<file path="src/rtl/ddr3_triple_buffer_read_scheduler_pkg.sv">
// Shared types and constants for the DDR3 triple-buffer read scheduler.
//   state_t   : scheduler FSM states
//   buf_idx_t : index of one of the three frame buffers
//   addr_t    : 27-bit DDR3 word address
//   cmd_t     : start command {third_index[1:0], address[26:0]}
//   THIRD_*   : third index values carried in cmd_t[28:27]
package ddr3_sched_pkg;

  typedef enum logic [1:0] {
    ST_IDLE      = 2'd0,
    ST_ISSUE     = 2'd1,
    ST_WAIT_DONE = 2'd2
  } state_t;

  typedef logic [1:0]  buf_idx_t;
  typedef logic [26:0] addr_t;
  typedef logic [28:0] cmd_t;

  localparam logic [1:0] THIRD_LEFT   = 2'd0;
  localparam logic [1:0] THIRD_CENTER = 2'd1;
  localparam logic [1:0] THIRD_RIGHT  = 2'd2;

endpackage

</file>
<file path="src/rtl/ddr3_triple_buffer_read_scheduler_if.sv">
// Start-command handshake between the read scheduler and the grayscale
// DDR3 reader.
//   start_data  : {third_index, word address}, scheduler -> reader
//   start_valid : command valid, scheduler -> reader
//   start_ready : one-cycle accept pulse, reader -> scheduler
// master = scheduler side, slave = reader side.
interface ddr3_triple_buffer_read_scheduler_if;
  import ddr3_sched_pkg::*;

  cmd_t start_data;
  logic start_valid;
  logic start_ready;

  modport master (output start_data, output start_valid, input start_ready);
  modport slave  (input start_data, input start_valid, output start_ready);

endinterface

</file>
<file path="src/rtl/ddr3_triple_buffer_read_scheduler_triple_buffer_ctrl.sv">
// Triple-buffer role bookkeeping. Tracks which buffer is being written (W),
// which holds the most recent completed frame (L) and which is protected
// for reading (R). The three roles always form a permutation of {0,1,2}.
//   clk, rst_n : clock, asynchronous active-low reset
//   wr_done    : writer finished buffer W
//   rd_start   : a frame read is starting now
//   w_idx/r_idx   : registered write / read buffer indices
//   w_next/r_next : indices that take effect on the next edge
//   ever       : at least one frame has been completed
module triple_buffer_ctrl
  import ddr3_sched_pkg::*;
(
  input  logic     clk,
  input  logic     rst_n,
  input  logic     wr_done,
  input  logic     rd_start,
  output buf_idx_t w_idx,
  output buf_idx_t r_idx,
  output buf_idx_t w_next,
  output buf_idx_t r_next,
  output logic     ever
);

  buf_idx_t w_q, l_q, r_q;
  buf_idx_t w_n, l_n, r_n;
  logic     fresh_q, fresh_n;
  logic     ever_q, ever_n;

  always_comb begin
    w_n     = w_q;
    l_n     = l_q;
    r_n     = r_q;
    fresh_n = fresh_q;
    ever_n  = ever_q;
    if (wr_done && rd_start) begin
      // The just-finished buffer goes straight to the reader; the old
      // read buffer becomes "latest" (already consumed) and the writer
      // takes the old latest.
      r_n     = w_q;
      l_n     = r_q;
      w_n     = l_q;
      fresh_n = 1'b0;
      ever_n  = 1'b1;
    end else if (wr_done) begin
      w_n     = l_q;
      l_n     = w_q;
      fresh_n = 1'b1;
      ever_n  = 1'b1;
    end else if (rd_start && fresh_q) begin
      // Without a fresh frame R is kept, so the previous frame repeats.
      r_n     = l_q;
      l_n     = r_q;
      fresh_n = 1'b0;
    end
  end

  always_ff @(posedge clk or negedge rst_n) begin
    if (!rst_n) begin
      w_q     <= 2'd0;
      l_q     <= 2'd1;
      r_q     <= 2'd2;
      fresh_q <= 1'b0;
      ever_q  <= 1'b0;
    end else begin
      w_q     <= w_n;
      l_q     <= l_n;
      r_q     <= r_n;
      fresh_q <= fresh_n;
      ever_q  <= ever_n;
    end
  end

  assign w_idx  = w_q;
  assign r_idx  = r_q;
  assign w_next = w_n;
  assign r_next = r_n;
  assign ever   = ever_q;

endmodule

</file>
<file path="src/rtl/ddr3_triple_buffer_read_scheduler.sv">
// Whole-frame read scheduler for the DDR3 frame store. Issues the three
// per-third start commands (left, center, right) to the reader, one at a
// time, and arbitrates the three frame buffers with the camera writer.
//   ddr3clk, ddr3clk_reset_n : clock, asynchronous active-low reset
//   frame_req     : downstream frame request pulse
//   wr_frame_done : writer finished buffer wr_buf_index
//   wr_buf_index, wr_buf_base : buffer the writer fills next and its base
//   rd_third_done : reader returned the last beat of the current third
//   rd_cmd        : start_data/start_valid/start_ready to the reader
//   rd_buf_index  : buffer protected for reading
//   busy          : frame read in progress
//   overrun_count : saturating count of dropped frame requests
module ddr3_triple_buffer_read_scheduler
  import ddr3_sched_pkg::*;
#(
  parameter addr_t buf_base0     = 27'd0,
  parameter addr_t buf_stride    = 27'd32768,
  parameter addr_t third0_offset = 27'd0,
  parameter addr_t center_offset = 27'd15,
  parameter addr_t third2_offset = 27'd33
) (
  input  logic     ddr3clk,
  input  logic     ddr3clk_reset_n,
  input  logic     frame_req,
  input  logic     wr_frame_done,
  output buf_idx_t wr_buf_index,
  output addr_t    wr_buf_base,
  input  logic     rd_third_done,
  ddr3_triple_buffer_read_scheduler_if.master rd_cmd,
  output buf_idx_t rd_buf_index,
  output logic     busy,
  output logic [7:0] overrun_count
);

  // Address sums wrap modulo 2^27 by construction of addr_t.
  function automatic addr_t buf_addr(input buf_idx_t idx);
    case (idx)
      2'd0:    return buf_base0;
      2'd1:    return buf_base0 + buf_stride;
      default: return buf_base0 + {buf_stride[25:0], 1'b0};
    endcase
  endfunction

  function automatic addr_t offset_of(input logic [1:0] third_idx);
    case (third_idx)
      THIRD_LEFT:   return third0_offset;
      THIRD_CENTER: return center_offset;
      default:      return third2_offset;
    endcase
  endfunction

  state_t     state;
  logic [1:0] third;
  logic [1:0] third_nx;
  logic       pending;
  logic       rd_start;
  logic       start_valid_q;
  cmd_t       start_data_q;
  addr_t      wr_buf_base_q;
  buf_idx_t   w_idx, r_idx, w_next, r_next;
  logic       ever;

  triple_buffer_ctrl u_ctrl (
    .clk      (ddr3clk),
    .rst_n    (ddr3clk_reset_n),
    .wr_done  (wr_frame_done),
    .rd_start (rd_start),
    .w_idx    (w_idx),
    .r_idx    (r_idx),
    .w_next   (w_next),
    .r_next   (r_next),
    .ever     (ever)
  );

  // A read can start only once a frame exists, counting one that
  // completes in this very cycle.
  assign rd_start = (state == ST_IDLE) && (frame_req || pending) &&
                    (ever || wr_frame_done);
  assign third_nx = third + 2'd1;

  always_ff @(posedge ddr3clk or negedge ddr3clk_reset_n) begin
    if (!ddr3clk_reset_n) begin
      state         <= ST_IDLE;
      third         <= THIRD_LEFT;
      pending       <= 1'b0;
      start_valid_q <= 1'b0;
      start_data_q  <= '0;
      busy          <= 1'b0;
      overrun_count <= 8'd0;
    end else begin
      // One-deep request queue while a frame is in flight.
      if (state != ST_IDLE && frame_req) begin
        if (pending) begin
          if (overrun_count != 8'hFF) overrun_count <= overrun_count + 8'd1;
        end else begin
          pending <= 1'b1;
        end
      end

      case (state)
        ST_IDLE: begin
          if (frame_req || pending) begin
            pending <= 1'b0;
            if (rd_start) begin
              third         <= THIRD_LEFT;
              state         <= ST_ISSUE;
              busy          <= 1'b1;
              start_valid_q <= 1'b1;
              start_data_q  <= {THIRD_LEFT, buf_addr(r_next) + offset_of(THIRD_LEFT)};
            end
          end
        end
        ST_ISSUE: begin
          if (rd_cmd.start_ready) begin
            start_valid_q <= 1'b0;
            state         <= ST_WAIT_DONE;
          end
        end
        ST_WAIT_DONE: begin
          if (rd_third_done) begin
            if (third == THIRD_RIGHT) begin
              state <= ST_IDLE;
              busy  <= 1'b0;
            end else begin
              third         <= third_nx;
              state         <= ST_ISSUE;
              start_valid_q <= 1'b1;
              start_data_q  <= {third_nx, buf_addr(r_idx) + offset_of(third_nx)};
            end
          end
        end
        default: begin
          state         <= ST_IDLE;
          busy          <= 1'b0;
          start_valid_q <= 1'b0;
        end
      endcase
    end
  end

  // Base tracks the write index that takes effect on the same edge.
  always_ff @(posedge ddr3clk or negedge ddr3clk_reset_n) begin
    if (!ddr3clk_reset_n) begin
      wr_buf_base_q <= buf_base0;
    end else begin
      wr_buf_base_q <= buf_addr(w_next);
    end
  end

  assign rd_cmd.start_valid = start_valid_q;
  assign rd_cmd.start_data  = start_data_q;
  assign wr_buf_index       = w_idx;
  assign wr_buf_base        = wr_buf_base_q;
  assign rd_buf_index       = r_idx;

endmodule

</file>
<file path="src/flat_wrapper.sv">
// flat-port wrapper written by rule: the top's interface ports become plain ports
module ddr3_triple_buffer_read_scheduler_flat import ddr3_sched_pkg::*;
#(
  parameter addr_t buf_base0     = 27'd0,
  parameter addr_t buf_stride    = 27'd32768,
  parameter addr_t third0_offset = 27'd0,
  parameter addr_t center_offset = 27'd15,
  parameter addr_t third2_offset = 27'd33
)
  (ddr3clk, ddr3clk_reset_n, frame_req, wr_frame_done, wr_buf_index, wr_buf_base, rd_third_done, rd_buf_index, busy, overrun_count, rd_cmd_start_data, rd_cmd_start_valid, rd_cmd_start_ready);
  ddr3_triple_buffer_read_scheduler_if rd_cmd_i ();
  input  logic ddr3clk;
  input  logic ddr3clk_reset_n;
  input  logic frame_req;
  input  logic wr_frame_done;
  output buf_idx_t wr_buf_index;
  output addr_t wr_buf_base;
  input  logic rd_third_done;
  output buf_idx_t rd_buf_index;
  output logic busy;
  output logic [7:0] overrun_count;
  output wire logic [$bits(rd_cmd_i.start_data)-1:0] rd_cmd_start_data;
  output wire logic [$bits(rd_cmd_i.start_valid)-1:0] rd_cmd_start_valid;
  input wire logic [$bits(rd_cmd_i.start_ready)-1:0] rd_cmd_start_ready;
  assign rd_cmd_start_data = rd_cmd_i.start_data;
  assign rd_cmd_start_valid = rd_cmd_i.start_valid;
  assign rd_cmd_i.start_ready = rd_cmd_start_ready;
  ddr3_triple_buffer_read_scheduler #(.buf_base0(buf_base0), .buf_stride(buf_stride), .third0_offset(third0_offset), .center_offset(center_offset), .third2_offset(third2_offset)) u_core (.ddr3clk(ddr3clk), .ddr3clk_reset_n(ddr3clk_reset_n), .frame_req(frame_req), .wr_frame_done(wr_frame_done), .wr_buf_index(wr_buf_index), .wr_buf_base(wr_buf_base), .rd_third_done(rd_third_done), .rd_cmd(rd_cmd_i), .rd_buf_index(rd_buf_index), .busy(busy), .overrun_count(overrun_count));
endmodule
</file>
<file path="config.mk">
export PLATFORM = asap7
export DESIGN_NAME = ddr3_triple_buffer_read_scheduler_flat
export DESIGN_NICKNAME = d
export VERILOG_FILES = /design/src/rtl/ddr3_triple_buffer_read_scheduler_pkg.sv /design/src/rtl/ddr3_triple_buffer_read_scheduler_if.sv /design/src/rtl/ddr3_triple_buffer_read_scheduler_triple_buffer_ctrl.sv /design/src/rtl/ddr3_triple_buffer_read_scheduler.sv /design/src/flat_wrapper.sv
export SDC_FILE = /design/constraint.sdc
export NUM_CORES = 1
export LEC_CHECK = 0
export ABC_AREA = 0
export BUFFER_PORTS_ARGS = -buffer_cell BUFx2_ASAP7_75t_R
export CAP_MARGIN = 20
export CORE_AREA = 1 1 8.1 8.3
export CORNER = TC
export CTS_CLUSTER_SIZE = 25
export DETAILED_ROUTE_END_ITERATION = 6
export DIE_AREA = 0 0 9.1 9.3
export PLACE_DENSITY = 0.84
export RECOVER_POWER = 100
export SYNTH_ARGS = -nofsm -noshare
export SYNTH_HDL_FRONTEND = slang
export SYNTH_HIERARCHICAL = 1
export SYNTH_MINIMUM_KEEP_SIZE = 0
export SYNTH_SLANG_ARGS = --single-unit
</file>
<file path="constraint.sdc">
# times in ps, capacitances in fF
create_clock -name ddr3clk -period 905 [get_ports ddr3clk]
set_input_delay 135.75 -clock ddr3clk [delete_from_list [all_inputs] [get_ports ddr3clk]]
set_output_delay 135.75 -clock ddr3clk [all_outputs]
set_load 2 [all_outputs]
</file>
## Word level (Yosys, flattened, before mapping)

Index checks and enable logic that the tools add are counted.

- Logic and storage cells: 103
- Memories: 0
- Bits in writable memories: 0
- Memory bits (read-only): 0
- Input bits: 6
- Output and inout port bits: 70
- Bits in latches: 0
- Bits in registers: 69

- Div/mod/pow operators: 0
- Bitwise logic cells: 1
- Multipliers: 0
- Multiplexer cells: 51
- Reductions and logical operators: 21
- Equality and inequality tests: 14
- Shifts and indexed selects: 0
- Add/sub/neg operators: 3
- $lt $le $gt $ge: 0

Operator list:

| kind | count |
|---|---|
| $mux W27 | 6 |
| $mux W29 | 4 |
| $pmux W17 S2 | 3 |
| $pmux W29 S2 | 1 |
| $mux W2 | 16 |
| $add A27 B27 Y27 | 1 |
| $mux W1 | 16 |
| $reduce_and A5 Y1 | 3 |
| $pmux W6 S2 | 1 |
| $eq A2 B1 Y1 const B | 5 |
| $logic_not A2 Y1 | 5 |
| $ne A2 B2 Y1 const B | 5 |
| $add A8 B1 Y8 const B | 1 |
| $ne A8 B8 Y1 const B | 1 |
| $pmux W1 S3 | 2 |
| $pmux W2 S3 | 1 |
| $reduce_bool A2 Y1 | 3 |
| $logic_and A1 B1 Y1 | 5 |
| $eq A2 B2 Y1 const B | 2 |
| $pmux W2 S2 | 1 |
| $reduce_and A4 Y1 | 1 |
| $reduce_and A3 Y1 | 1 |
| $reduce_bool A3 Y1 | 1 |
| $add A2 B1 Y2 const B | 1 |
| 3 further kinds | 4 |

## Logic depth before layout (Yosys ltp)

Gate-level depths: netlist of run 1.

- Word-level depth: 12
- Gate-level depth with buffers: 11

## By module

Netlist of run 1, hierarchy kept.

Modules (own cells, without submodules):

| module | area an instance (µm²) | cells an instance | instances |
|---|---|---|---|
| ddr3_triple_buffer_read_scheduler | 19.421 | 163 | 1 |
| triple_buffer_ctrl | 6.415 | 44 | 1 |

## Worst setup path before layout of run 1

No wires, ideal clock.

- Kind: input to register
- Start: input port wr_frame_done
- End: register u_core.start_data_q[15], in the netlist u_core/rd_cmd.start_data[15]
- Path buffers: 2
- Stages: 10
- Required time: 879.6 ps
- Setup slack: 528.8 ps
- Arrival time: 350.8 ps
- Library setup time: 25.4 ps
- Cell sequence: OR2x2 -> OA211x2 -> BUFx4f -> BUFx4f -> INVx2 -> AO21x1 -> AOI211x1 -> OR3x1 -> AND3x1 -> AOI21x1

- Longest elaborated chain between the ends: 11
- Elaborated cells between the ends (all ways): 15
- Those cells by class: 2 x eq/ne; 7 x mux; 6 x reduce/logical

RTL lines:

| what | RTL line | text |
|---|---|---|
| from (decl) | flat_wrapper.sv:15 | `input logic wr_frame_done;` |
| $logic_or A1 B1 Y1 * | ddr3_triple_buffer_read_scheduler.sv:78 | `(ever \|\| wr_frame_done);` |
| $logic_and A1 B1 Y1 * | ddr3_triple_buffer_read_scheduler.sv:77 | `assign rd_start = (state == ST_IDLE) && (frame_req \|\| pending) &&` |
| via u_core.rd_start | ddr3_triple_buffer_read_scheduler.sv:56 | `logic rd_start;` |
| $logic_and A1 B1 Y1 | ddr3_triple_buffer_read_scheduler_triple_buffer_ctrl.sv:49 | `end else if (rd_start && fresh_q) begin` |
| $mux W2 | ddr3_triple_buffer_read_scheduler_triple_buffer_ctrl.sv:49 |  |
| $mux W2 | ddr3_triple_buffer_read_scheduler_triple_buffer_ctrl.sv:44 | `end else if (wr_done) begin` |
| $mux W2 * | ddr3_triple_buffer_read_scheduler_triple_buffer_ctrl.sv:35 | `if (wr_done && rd_start) begin` |
| via u_core.r_next[1] | ddr3_triple_buffer_read_scheduler.sv:60 | `buf_idx_t w_idx, r_idx, w_next, r_next;` |
| $eq A2 B1 Y1 / $logic_not A2 Y1 (equally long branches) | ddr3_triple_buffer_read_scheduler.sv:37 | `case (idx)` |
| $pmux W17 S2 * | ddr3_triple_buffer_read_scheduler.sv:37 |  |
| $mux W29 * | ddr3_triple_buffer_read_scheduler.sv:104 | `if (rd_start) begin` |
| $mux W29 * | ddr3_triple_buffer_read_scheduler.sv:102 | `if (frame_req \|\| pending) begin` |
| $pmux W29 S2 * | ddr3_triple_buffer_read_scheduler.sv:100 | `case (state)` |
| to (signal assigned) | ddr3_triple_buffer_read_scheduler.sv:109 | `start_data_q <= {THIRD_LEFT, buf_addr(r_next) + offset_of(THIRD_LEFT)};` |
| to (signal assigned) | ddr3_triple_buffer_read_scheduler.sv:128 | `start_data_q <= {third_nx, buf_addr(r_idx) + offset_of(third_nx)};` |
| to (decl) | ddr3_triple_buffer_read_scheduler.sv:58 | `cmd_t start_data_q;` |

The timed path passes the listed nets; every way through them passes the cells marked *. The select of a mux whose other input is x is not followed.
A chain may end at the register's enable or synchronous reset.

## Worst setup path in the final report of run 1

- Start: input port wr_frame_done
- End: register u_core.start_data_q[15], in the netlist u_core/rd_cmd.start_data[15]

- Longest elaborated chain between the ends: 11
- Elaborated cells between the ends (all ways): 15
- Those cells by class: 2 x eq/ne; 7 x mux; 6 x reduce/logical

RTL lines:

| what | RTL line |
|---|---|
| $logic_or A1 B1 Y1 | ddr3_triple_buffer_read_scheduler.sv:78 |
| $logic_and A1 B1 Y1 | ddr3_triple_buffer_read_scheduler.sv:77 |
| $logic_and A1 B1 Y1 | ddr3_triple_buffer_read_scheduler_triple_buffer_ctrl.sv:49 |
| $mux W2 | ddr3_triple_buffer_read_scheduler_triple_buffer_ctrl.sv:49 |
| $mux W2 | ddr3_triple_buffer_read_scheduler_triple_buffer_ctrl.sv:44 |
| $mux W2 * | ddr3_triple_buffer_read_scheduler_triple_buffer_ctrl.sv:35 |
| via u_core.r_next[1] | ddr3_triple_buffer_read_scheduler.sv:60 |
| $eq A2 B1 Y1 / $logic_not A2 Y1 (equally long branches) | ddr3_triple_buffer_read_scheduler.sv:37 |
| $pmux W17 S2 * | ddr3_triple_buffer_read_scheduler.sv:37 |
| $mux W29 * | ddr3_triple_buffer_read_scheduler.sv:104 |
| $mux W29 * | ddr3_triple_buffer_read_scheduler.sv:102 |
| $pmux W29 S2 * | ddr3_triple_buffer_read_scheduler.sv:100 |

Marks and branches as above.

==> results of run 1 <==
## critical path, cell delays in order
cell and delay [ps]:
BUFx2 35, OR2x2 36, OA211x2 55, INVx1 32, AO21x1 25, AOI211x1 15, OR3x1 34, AND3x1 19
AOI21x1 12
## layout make-up
class / instances / area, sq um / area share (%)
multi-input combinational: 88 / 8.86 / 30.6
tie: 74 / 3.24 / 11.2
clock buffer: 8 / 0.583 / 2.01
tap: 52 / 1.52 / 5.23
inverter: 35 / 1.63 / 5.63
timing repair buffer: 30 / 2.19 / 7.54
sequential: 29 / 11.0 / 37.9
## metrics by stage
stage / setup WS, ps / hold WS, ps
global route: 528 / 56.4
detailed placement: 486 / 55.8
finish: 534 / 55.0
global placement: 492 / 55.4
CTS: 545 / 55.2
floorplan: 529 / 53.6
## path summary, 6_finish.rpt
kind | endpoint | slack, ps | cells after the start
max in group asynchronous | u_core/u_ctrl/r_idx[1] | 739 | 1
max | u_core/rd_cmd.start_data[15] | 534 | 9
min in group asynchronous | u_core/wr_buf_base[15] | 104 | 1
min reg2reg | u_core/u_ctrl/ever | 55 | 1
min | u_core/u_ctrl/ever | 55 | 1
max reg2reg | u_core/rd_cmd.start_data[15] | 575 | 8
## synthesized netlist by cell type, types with 2 or more instances
cell / n / area share, %
AO21x1: 10 / 3.4
OA211x2: 4 / 1.8
BUFx4f: 2 / 0.90
AND2x4: 2 / 1.1
OR4x2: 2 / 0.90
AOI21x1: 5 / 2.3
DFFASRHQNx1: 29 / 43
INVx1: 33 / 5.6
BUFx2: 48 / 14
NOR2x1: 9 / 3.0
OR2x2: 4 / 1.4
XNOR2x2: 2 / 1.2
AND3x1: 8 / 2.7
AND2x2: 8 / 2.7
OR3x1: 8 / 2.7
TIEHIx1: 2 / 0.34
OAI21x1: 5 / 2.3
OR4x1: 2 / 0.79
NAND2x1: 5 / 1.7
OA21x2: 7 / 2.8
## cell families after synthesis
| kind of cell | Yosys count | share of synthesized area, % |
|---|---|---|
| AO/OA/AOI/OAI | 35 | 14.8 |
| other | 3 | 0.508 |
| buffers and inverters | 87 | 22.4 |
| XOR/XNOR | 2 | 1.24 |
| flip-flops | 29 | 42.6 |
| AND/OR/NAND/NOR | 51 | 18.5 |
## flip-flops by register name, indices dropped and copies added, names as in the netlist
signal,cells
u_core/busy,1
u_core/overrun_count,8
u_core/pending,1
u_core/rd_cmd.start_data,5
u_core/rd_cmd.start_valid,1
u_core/state,2
u_core/third,1
u_core/u_ctrl/ever,1
u_core/u_ctrl/fresh_q,1
u_core/u_ctrl/l_q,2
u_core/u_ctrl/r_idx,2
u_core/u_ctrl/w_idx,2
u_core/wr_buf_base,2
## per-layer routing
layer / GRT usage [%] / share of wire [%] / up-vias / routed length (um)
M3: 11.7 / 47 / 122 / 199
M1: - / - / 641 / -
M4: 4.38 / 14 / 45 / 61
M7: 0 / 0 / - / 0
M5: 3.40 / 6.4 / 0 / 27
M2: 12.6 / 32 / 876 / 133
M6: 0 / 0 / 0 / 0
## report_power, final
group	switching, W	internal [W]	leakage (nW)
sequential	0.0000166	0.0000608	5.15
combinational	0.0000511	0.0000451	11.4
clock	0.0000119	0.00000882	0.546
==> flow_summary.toml, run 1 <==
[run_status]
status = "finished clean"

[pwr]
power_w = 0.000194
cellPowerDensity_mw_per_mm2 = 6700
p_leak_nw = 17.1
peakVddDrop_v = 0.00103

[worst_setup_path]
reg2reg_from = "u_core/state[0]"
start_kind = "input port"
worstSetupPathType = "in -> reg"
crit_start = "wr_frame_done"
worstPathRequired_ps = 934
cp.arrival_ps = 401
end_kind = "flop"
crit_fanout = 11

[floorplanning]
start_util_pct = 52.0
die_w_um = 9.10
core_sq_um = 49.7
die_area_sq_um = 84.6
die_h_um = 9.30
num_rows = 26
pin_count = 76

[detailed_routing]
drc = 0
ant_nets = 0
vias_per_cell = 5.33
firstDrtPassIters = 2
drt_first_iter_violations = 7
totalWireLength_um = 421
drt-wirelength-per-cell_um = 1.33
vias = 1684

[clock_network]
hold_buffers = 0
cts_buffer_depth = 2
post_cts_resized = 0
clk_pin_slew_ps = 25
htreeDepth = 2
cts_sinks = 29
tritoncts = "built"
clock_latency_ps = 48
clk_root_buffer_cell = "BUFx2"
cts_buffers = 5
cts_setup_buffers = 0

[cells_and_area]
fin_area_sq_um = 29.0
final_common_cell = "TIELOx1"
syn_to_final_growth_pct = 12.3
final_util_pct = 58.4
diodes = 0
fill_cells = 313
final_cell_mix = "45 x TIELOx1, 38 x BUFx2, 34 x INVx1, 29 x DFFASRHQNx1, 29 x TIEHIx1"
final_cells = 316
drive_above_1_share_pct = 26.9
nets = 269

[synth]
postSynthCellCount = 207
ys_types = 32
ys_seq_elements = 29
ys.flop_type = "DFFASRHQNx1"
syn_area_per_cell_sq_um = 0.125
synth_seq_area_share_pct = 42.6
syn-cell-area_sq_um = 25.8
synthArstFlopShare_pct = 100
synth_warnings = 34

[timing]
fin_tns_setup_ps = 0
finalHoldViolations = 0
min_period_ps = 371
max_freq_mhz = 2690
setup_viol = 0
finClkSkew_ps = 3.27
maxSlewHeadroom_pct = 59.5
slew_violations = 0
period_share_pct = 41.0
rsz0062_at_grt = "no"
tightest_slew_ps = 130

[worst_hold_path]
worst_hold_startpoint = "u_core/u_ctrl/ever"
min_path_type = "reg -> reg"

[placement]
port_buffers = 30
hpwl_um = 348
placed_cells = 308
place.gp.congestion = 0.492
dpl_cell_area_sq_um = 28.5

[global_route]
grt_max_degree = 30
grt_pass1_vias = 1557
grt.overflow.total = 0
grtUsageTotal_pct = 6.46
grt_pass1_wl_um = 683

[job]
drv_cap = 0
No activity file was read; power rests on OpenSTA's default activity.
==> run 2, diff against run 1 <==
- CORE_AREA: 1 1 8.1 8.3 -> 1 1 8.6 8.8
- DIE_AREA: 0 0 9.1 9.3 -> 0 0 9.6 9.8
- PLACE_DENSITY: 0.84 -> 0.77
- clock period: 905 -> 320 ps (I/O delays scaled with it)
==> run 2 against run 1 <==
Effect of this change: worst hold slack lost 42 ps; setup slack lost 510 ps; sequential share of layout area shrank 0.82 points; final cell count grew 2.2%; critical path depth shrank 1; count of clock-buffer cells in the layout is the same; routed wire length grew 4.0%; die area grew 11%; first-iteration DRC count grew to 4.1 times the previous value; non-clock buffer count grew 3; largest power group unchanged.
==> flow_summary.toml, run 2 (synthesis results as in run 1) <==
[run_status]
status = "finished clean"

[clock_network]
clock_latency_ps = 50
cts_sinks = 29
tritoncts = "built"
post_cts_resized = 0
cts_buffers = 5
cts_setup_buffers = 0
hold_buffers = 0
htreeDepth = 2
clk_root_buffer_cell = "BUFx2"
clk_pin_slew_ps = 29
cts_buffer_depth = 2

[floorplanning]
pin_count = 76
die_h_um = 9.80
num_rows = 28
die_area_sq_um = 94.1
start_util_pct = 45.2
core_sq_um = 57.2
die_w_um = 9.60

[cells_and_area]
drive_above_1_share_pct = 27.7
nets = 272
diodes = 0
final_common_cell = "TIELOx1"
final_cells = 323
largest_register_ff_count = 8
final_util_pct = 51.9
final_cell_mix = "45 x TIELOx1, 37 x BUFx2, 33 x INVx1, 29 x DFFASRHQNx1, 29 x TIEHIx1"
largest-register = "u_core/overrun_count"
syn_to_final_growth_pct = 14.8

[worst_setup_path]
worstSetupPathType = "reg -> reg"
cp.arrival_ps = 330
start_kind = "flop"
cp_common_cell = "AO21x1"
crit_fanout = 6
end_kind = "flop"
worstPathRequired_ps = 353
slowest_delay_ps = 75
path_cells = "AND2x2 > OA211x2 > AND3x1 > AO21x1 > AOI211x1 > AO21x1 > AND2x2 > AO21x1"
slowest_stage = "DFFASRHQNx1"
reg2regPathDepth = 8

[timing]
period_share_pct = 92.9
max_freq_mhz = 3360
fin_tns_setup_ps = 0
maxSlewHeadroom_pct = 58.7
setup_viol = 0
finalHoldViolations = 0
finClkSkew_ps = 4.43
tightest_slew_ps = 132
min_period_ps = 297
slew_violations = 0
rsz0062_at_grt = "no"

[pwr]
p_sw_w = 0.000231
cellPowerDensity_mw_per_mm2 = 19500
seq_power_share_pct = 37.4
p_leak_nw = 17.9
pwr-share-clk_pct = 14.1
p_int_w = 0.000349
p_sw_share_pct = 39.8
combPwrFrac_pct = 48.6
power_w = 0.000580
peakVddDrop_v = 0.00367

[detailed_routing]
top_layer = "M5"
drt-wirelength-per-cell_um = 1.36
wl_m4_um = 55
dr_wl_m3_um = 205
m2_length_um = 154
drt_first_iter_violations = 29
ant_nets = 0
drc = 0
firstDrtPassIters = 4
totalWireLength_um = 438
vias = 1654
vias_per_cell = 5.12

[global_route]
grt.overflow.total = 0
grt_max_degree = 30
grt_pass1_wl_um = 712
grtUsageTotal_pct = 5.94
grt_pass1_vias = 1652

[placement]
place.gp.congestion = 0.512
hpwl_um = 359
port_buffers = 30
placed_cells = 315

[job]
drv_cap = 0

[worst_hold_path]
min_path_type = "in -> async"
[run 2: worst paths after layout]
kind | from | end | slack [ps]
max | u_core/state[1] | u_core/rd_cmd.start_data[16] | 23
min in group ddr3clk | frame_req | u_core/pending | 23
min | ddr3clk_reset_n | u_core/u_ctrl/w_idx[0] | 13
min reg2reg | u_core/u_ctrl/ever | u_core/u_ctrl/ever | 55
max reg2reg | u_core/state[1] | u_core/rd_cmd.start_data[16] | 23
max in group asynchronous | ddr3clk_reset_n | u_core/u_ctrl/r_idx[1] | 242
[run 2: critical path: cells and delay by family, from the launching register on]
kind             cells  cell delay [ps]
AND/OR/NAND/NOR      3               75
flip-flops           1               75
AO/OA/AOI/OAI        5              131
[run 2: area by class of cell]
| cell class | instances | area (sq um) |
|---|---|---|
| clock buffers | 8 | 0.846 |
| repair buffers | 33 | 2.43 |
| flip-flops and latches | 29 | 11.0 |
| inverters | 35 | 1.66 |
| well taps | 56 | 1.63 |
| fillers | 357 | 27.5 |
| multi-input cells | 88 | 8.85 |
| tie cells | 74 | 3.24 |
[run 2: power by group through the flow]
stage	combinational, W	sequential [W]	clock [W]
2_1_floorplan	0.000239	0.000216	0
3_3_place_gp	0.000284	0.000220	0
3_5_place_dp	0.000286	0.000221	0
4_1_cts	0.000287	0.000217	0.0000825
5_1_grt	0.000298	0.000220	0.0000856
6_report	0.000282	0.000217	0.0000815
[run 2: per-layer routing]
layer,vias to the layer above,global-route usage (%)
M1,647,-
M2,866,11.4
M3,101,11.6
M4,40,3.98
M5,0,2.23
M6,0,0
M7,-,0
[run 2: metrics by stage]
step	hold slack [ps]	area [sq um]	setup slack (ps)
global route	14.9	29.7	13.8
detailed placement	56.2	28.9	27.8
CTS	15.6	29.7	26.3
finish	13.4	29.7	22.6
floorplan	21.3	29.0	2.03
global placement	55.0	28.9	32.6
==> run 3, diff against run 2 <==
- CELL_PAD_IN_SITES_DETAIL_PLACEMENT: not set -> 0
- CELL_PAD_IN_SITES_GLOBAL_PLACEMENT: not set -> 1
- CORE_AREA: 1 1 8.6 8.8 -> 1 1 9.9 10.1
- DIE_AREA: 0 0 9.6 9.8 -> 0 0 10.9 11.1
- PLACE_DENSITY: 0.77 -> not set
- PLACE_DENSITY_LB_ADDON: not set -> 0.1
- REMOVE_ABC_BUFFERS: not set -> 1
==> run 3 against run 2 <==
Effect of this change: count of clock-buffer cells in the layout stayed put; setup slack gained 4.5 ps; utilization is 14 points lower; sequential power about the same; combinational power hardly changed; critical path depth rose by 1; sequential cell count unchanged; first-iteration DRC count shrank 52%; power fell by 3.5%; routed wire length up 8.9%; critical path type unchanged; critical endpoint is now u_core/rd_cmd.start_data[15].
==> flow_summary.toml, run 3 (synthesis results as in run 1) <==
[run_status]
status = "finished clean"

[timing]
finClkSkew_ps = 3.65
tightest_slew_ps = 134
rsz0062_at_grt = "no"
max_freq_mhz = 3410
fin_tns_setup_ps = 0
slew_violations = 0
finalHoldViolations = 0
maxSlewHeadroom_pct = 58.1
period_share_pct = 91.5
min_period_ps = 293
setup_viol = 0

[clock_network]
clk_pin_slew_ps = 27
htreeDepth = 2
hold_buffers = 0
clk_root_buffer_cell = "BUFx2"
clock_latency_ps = 49
tritoncts = "built"
cts_buffer_depth = 2
cts_setup_buffers = 0
cts_sinks = 29
post_cts_resized = 0
cts_buffers = 5

[cells_and_area]
syn_to_final_growth_pct = 15.2
largest-register = "u_core/overrun_count"
fin_area_sq_um = 29.8
fill_cells = 449
drive_above_1_share_pct = 28.4
diodes = 0
largest_register_ff_count = 8
final_cell_mix = "45 x TIELOx1, 40 x BUFx2, 33 x INVx1, 29 x DFFASRHQNx1, 29 x TIEHIx1"
final_common_cell = "TIELOx1"
nets = 273

[worst_hold_path]
min_path_type = "in -> async"

[floorplanning]
start_util_pct = 32.7
die_h_um = 11.1
pin_count = 76
num_rows = 33
die_w_um = 10.9
core_sq_um = 78.9
die_area_sq_um = 121

[detailed_routing]
firstDrtPassIters = 2
dr_wl_m3_um = 209
vias_per_cell = 4.99
drt-wirelength-per-cell_um = 1.43
drc = 0
totalWireLength_um = 477
wl_m4_um = 41
m2_length_um = 191
vias = 1666
ant_nets = 0
top_layer = "M5"
drt_first_iter_violations = 14

[worst_setup_path]
cp.arrival_ps = 324
slowest_delay_ps = 65
path_cells = "INVx1 > OR2x2 > OA211x2 > INVx2 > AO21x1 > AOI211x1 > OR3x1 > AND3x1 > AOI21x1"
worstPathRequired_ps = 351
crit_family = "compound AO/OA/AOI/OAI gates"
slowest_stage = "DFFASRHQNx1"
start_kind = "flop"
worstSetupPathType = "reg -> reg"
end_kind = "flop"
cp.buffers_inverters = 2
crit_fanout = 8

[pwr]
cellPowerDensity_mw_per_mm2 = 18800
p_leak_nw = 17.5
peakVddDrop_v = 0.00334

[global_route]
grt_max_degree = 30
grt_pass1_wl_um = 754
grtUsageTotal_pct = 4.91
grt_pass1_vias = 1592
grt.overflow.total = 0

[placement]
port_buffers = 30
dpl_cell_area_sq_um = 29.3
hpwl_um = 376
place.gp.congestion = 0.524

[job]
drv_cap = 0
==> run 3: path summary, 6_finish.rpt <==
| kind | start | endpoint | slack, ps | depth (start not counted) |
|---|---|---|---|---|
| min in group ddr3clk | frame_req | u_core/pending | 25 | 3 |
| min reg2reg | u_core/u_ctrl/ever | u_core/u_ctrl/ever | 54 | 1 |
| max in group asynchronous | ddr3clk_reset_n | u_core/u_ctrl/r_idx[1] | 238 | 1 |
| min | ddr3clk_reset_n | u_core/u_ctrl/r_idx[0] | 18 | 1 |
| max | u_core/u_ctrl/ever | u_core/rd_cmd.start_data[15] | 27 | 9 |
| max reg2reg | u_core/u_ctrl/ever | u_core/rd_cmd.start_data[15] | 27 | 9 |
==> run 3: metrics by stage <==
step | setup WS (ps) | total power (W) | hold slack (ps) | utilization, % | instances
5_1_grt | 15.0 | 0.000589 | 17.8 | 37.7 | 334
3_3_place_gp | 27.3 | 0.000512 | 55.3 | 37.1 | 326
4_1_cts | 25.2 | 0.000572 | 17.9 | 37.8 | 334
3_5_place_dp | 25.8 | 0.000512 | 55.3 | 37.1 | 326
2_1_floorplan | 17.3 | 0.000430 | 21.3 | - | 226
6_report | 27.1 | 0.000559 | 18.3 | 37.7 | 334
==> run 3: final cells by class <==
| type | count | area, sq um | share of cell area, % |
|---|---|---|---|
| clock buffers | 8 | 0.583 | 1.96 |
| multi-input cells | 88 | 8.86 | 29.8 |
| inverters | 35 | 1.65 | 5.54 |
| well taps | 66 | 1.92 | 6.47 |
| repair buffers | 34 | 2.51 | 8.43 |
| tie cells | 74 | 3.24 | 10.9 |
| flip-flops and latches | 29 | 11.0 | 36.9 |
==> run 3: per-layer routing <==
metal	GRT usage, %	vias up
M3	8.87	99
M7	0	-
M5	2.40	0
M1	-	649
M2	10.3	873
M4	2.63	45
M6	0	0
==> run 3: worst reg2reg max path: stages (launching register included) <==
cell         delay (ps)
DFFASRHQNx1          65
INVx1                10
OR2x2                26
OA211x2              50
INVx2                20
AO21x1               23
AOI211x1             16
OR3x1                35
AND3x1               19
AOI21x1              12
==> run 3: power breakdown <==
group | total, W | leakage [nW] | switching (W) | internal (W)
Combinational | 0.000284 | 11.8 | 0.000151 | 0.000133
Clock | 0.0000603 | 0.546 | 0.0000353 | 0.0000250
Sequential | 0.000215 | 5.15 | 0.0000431 | 0.000172
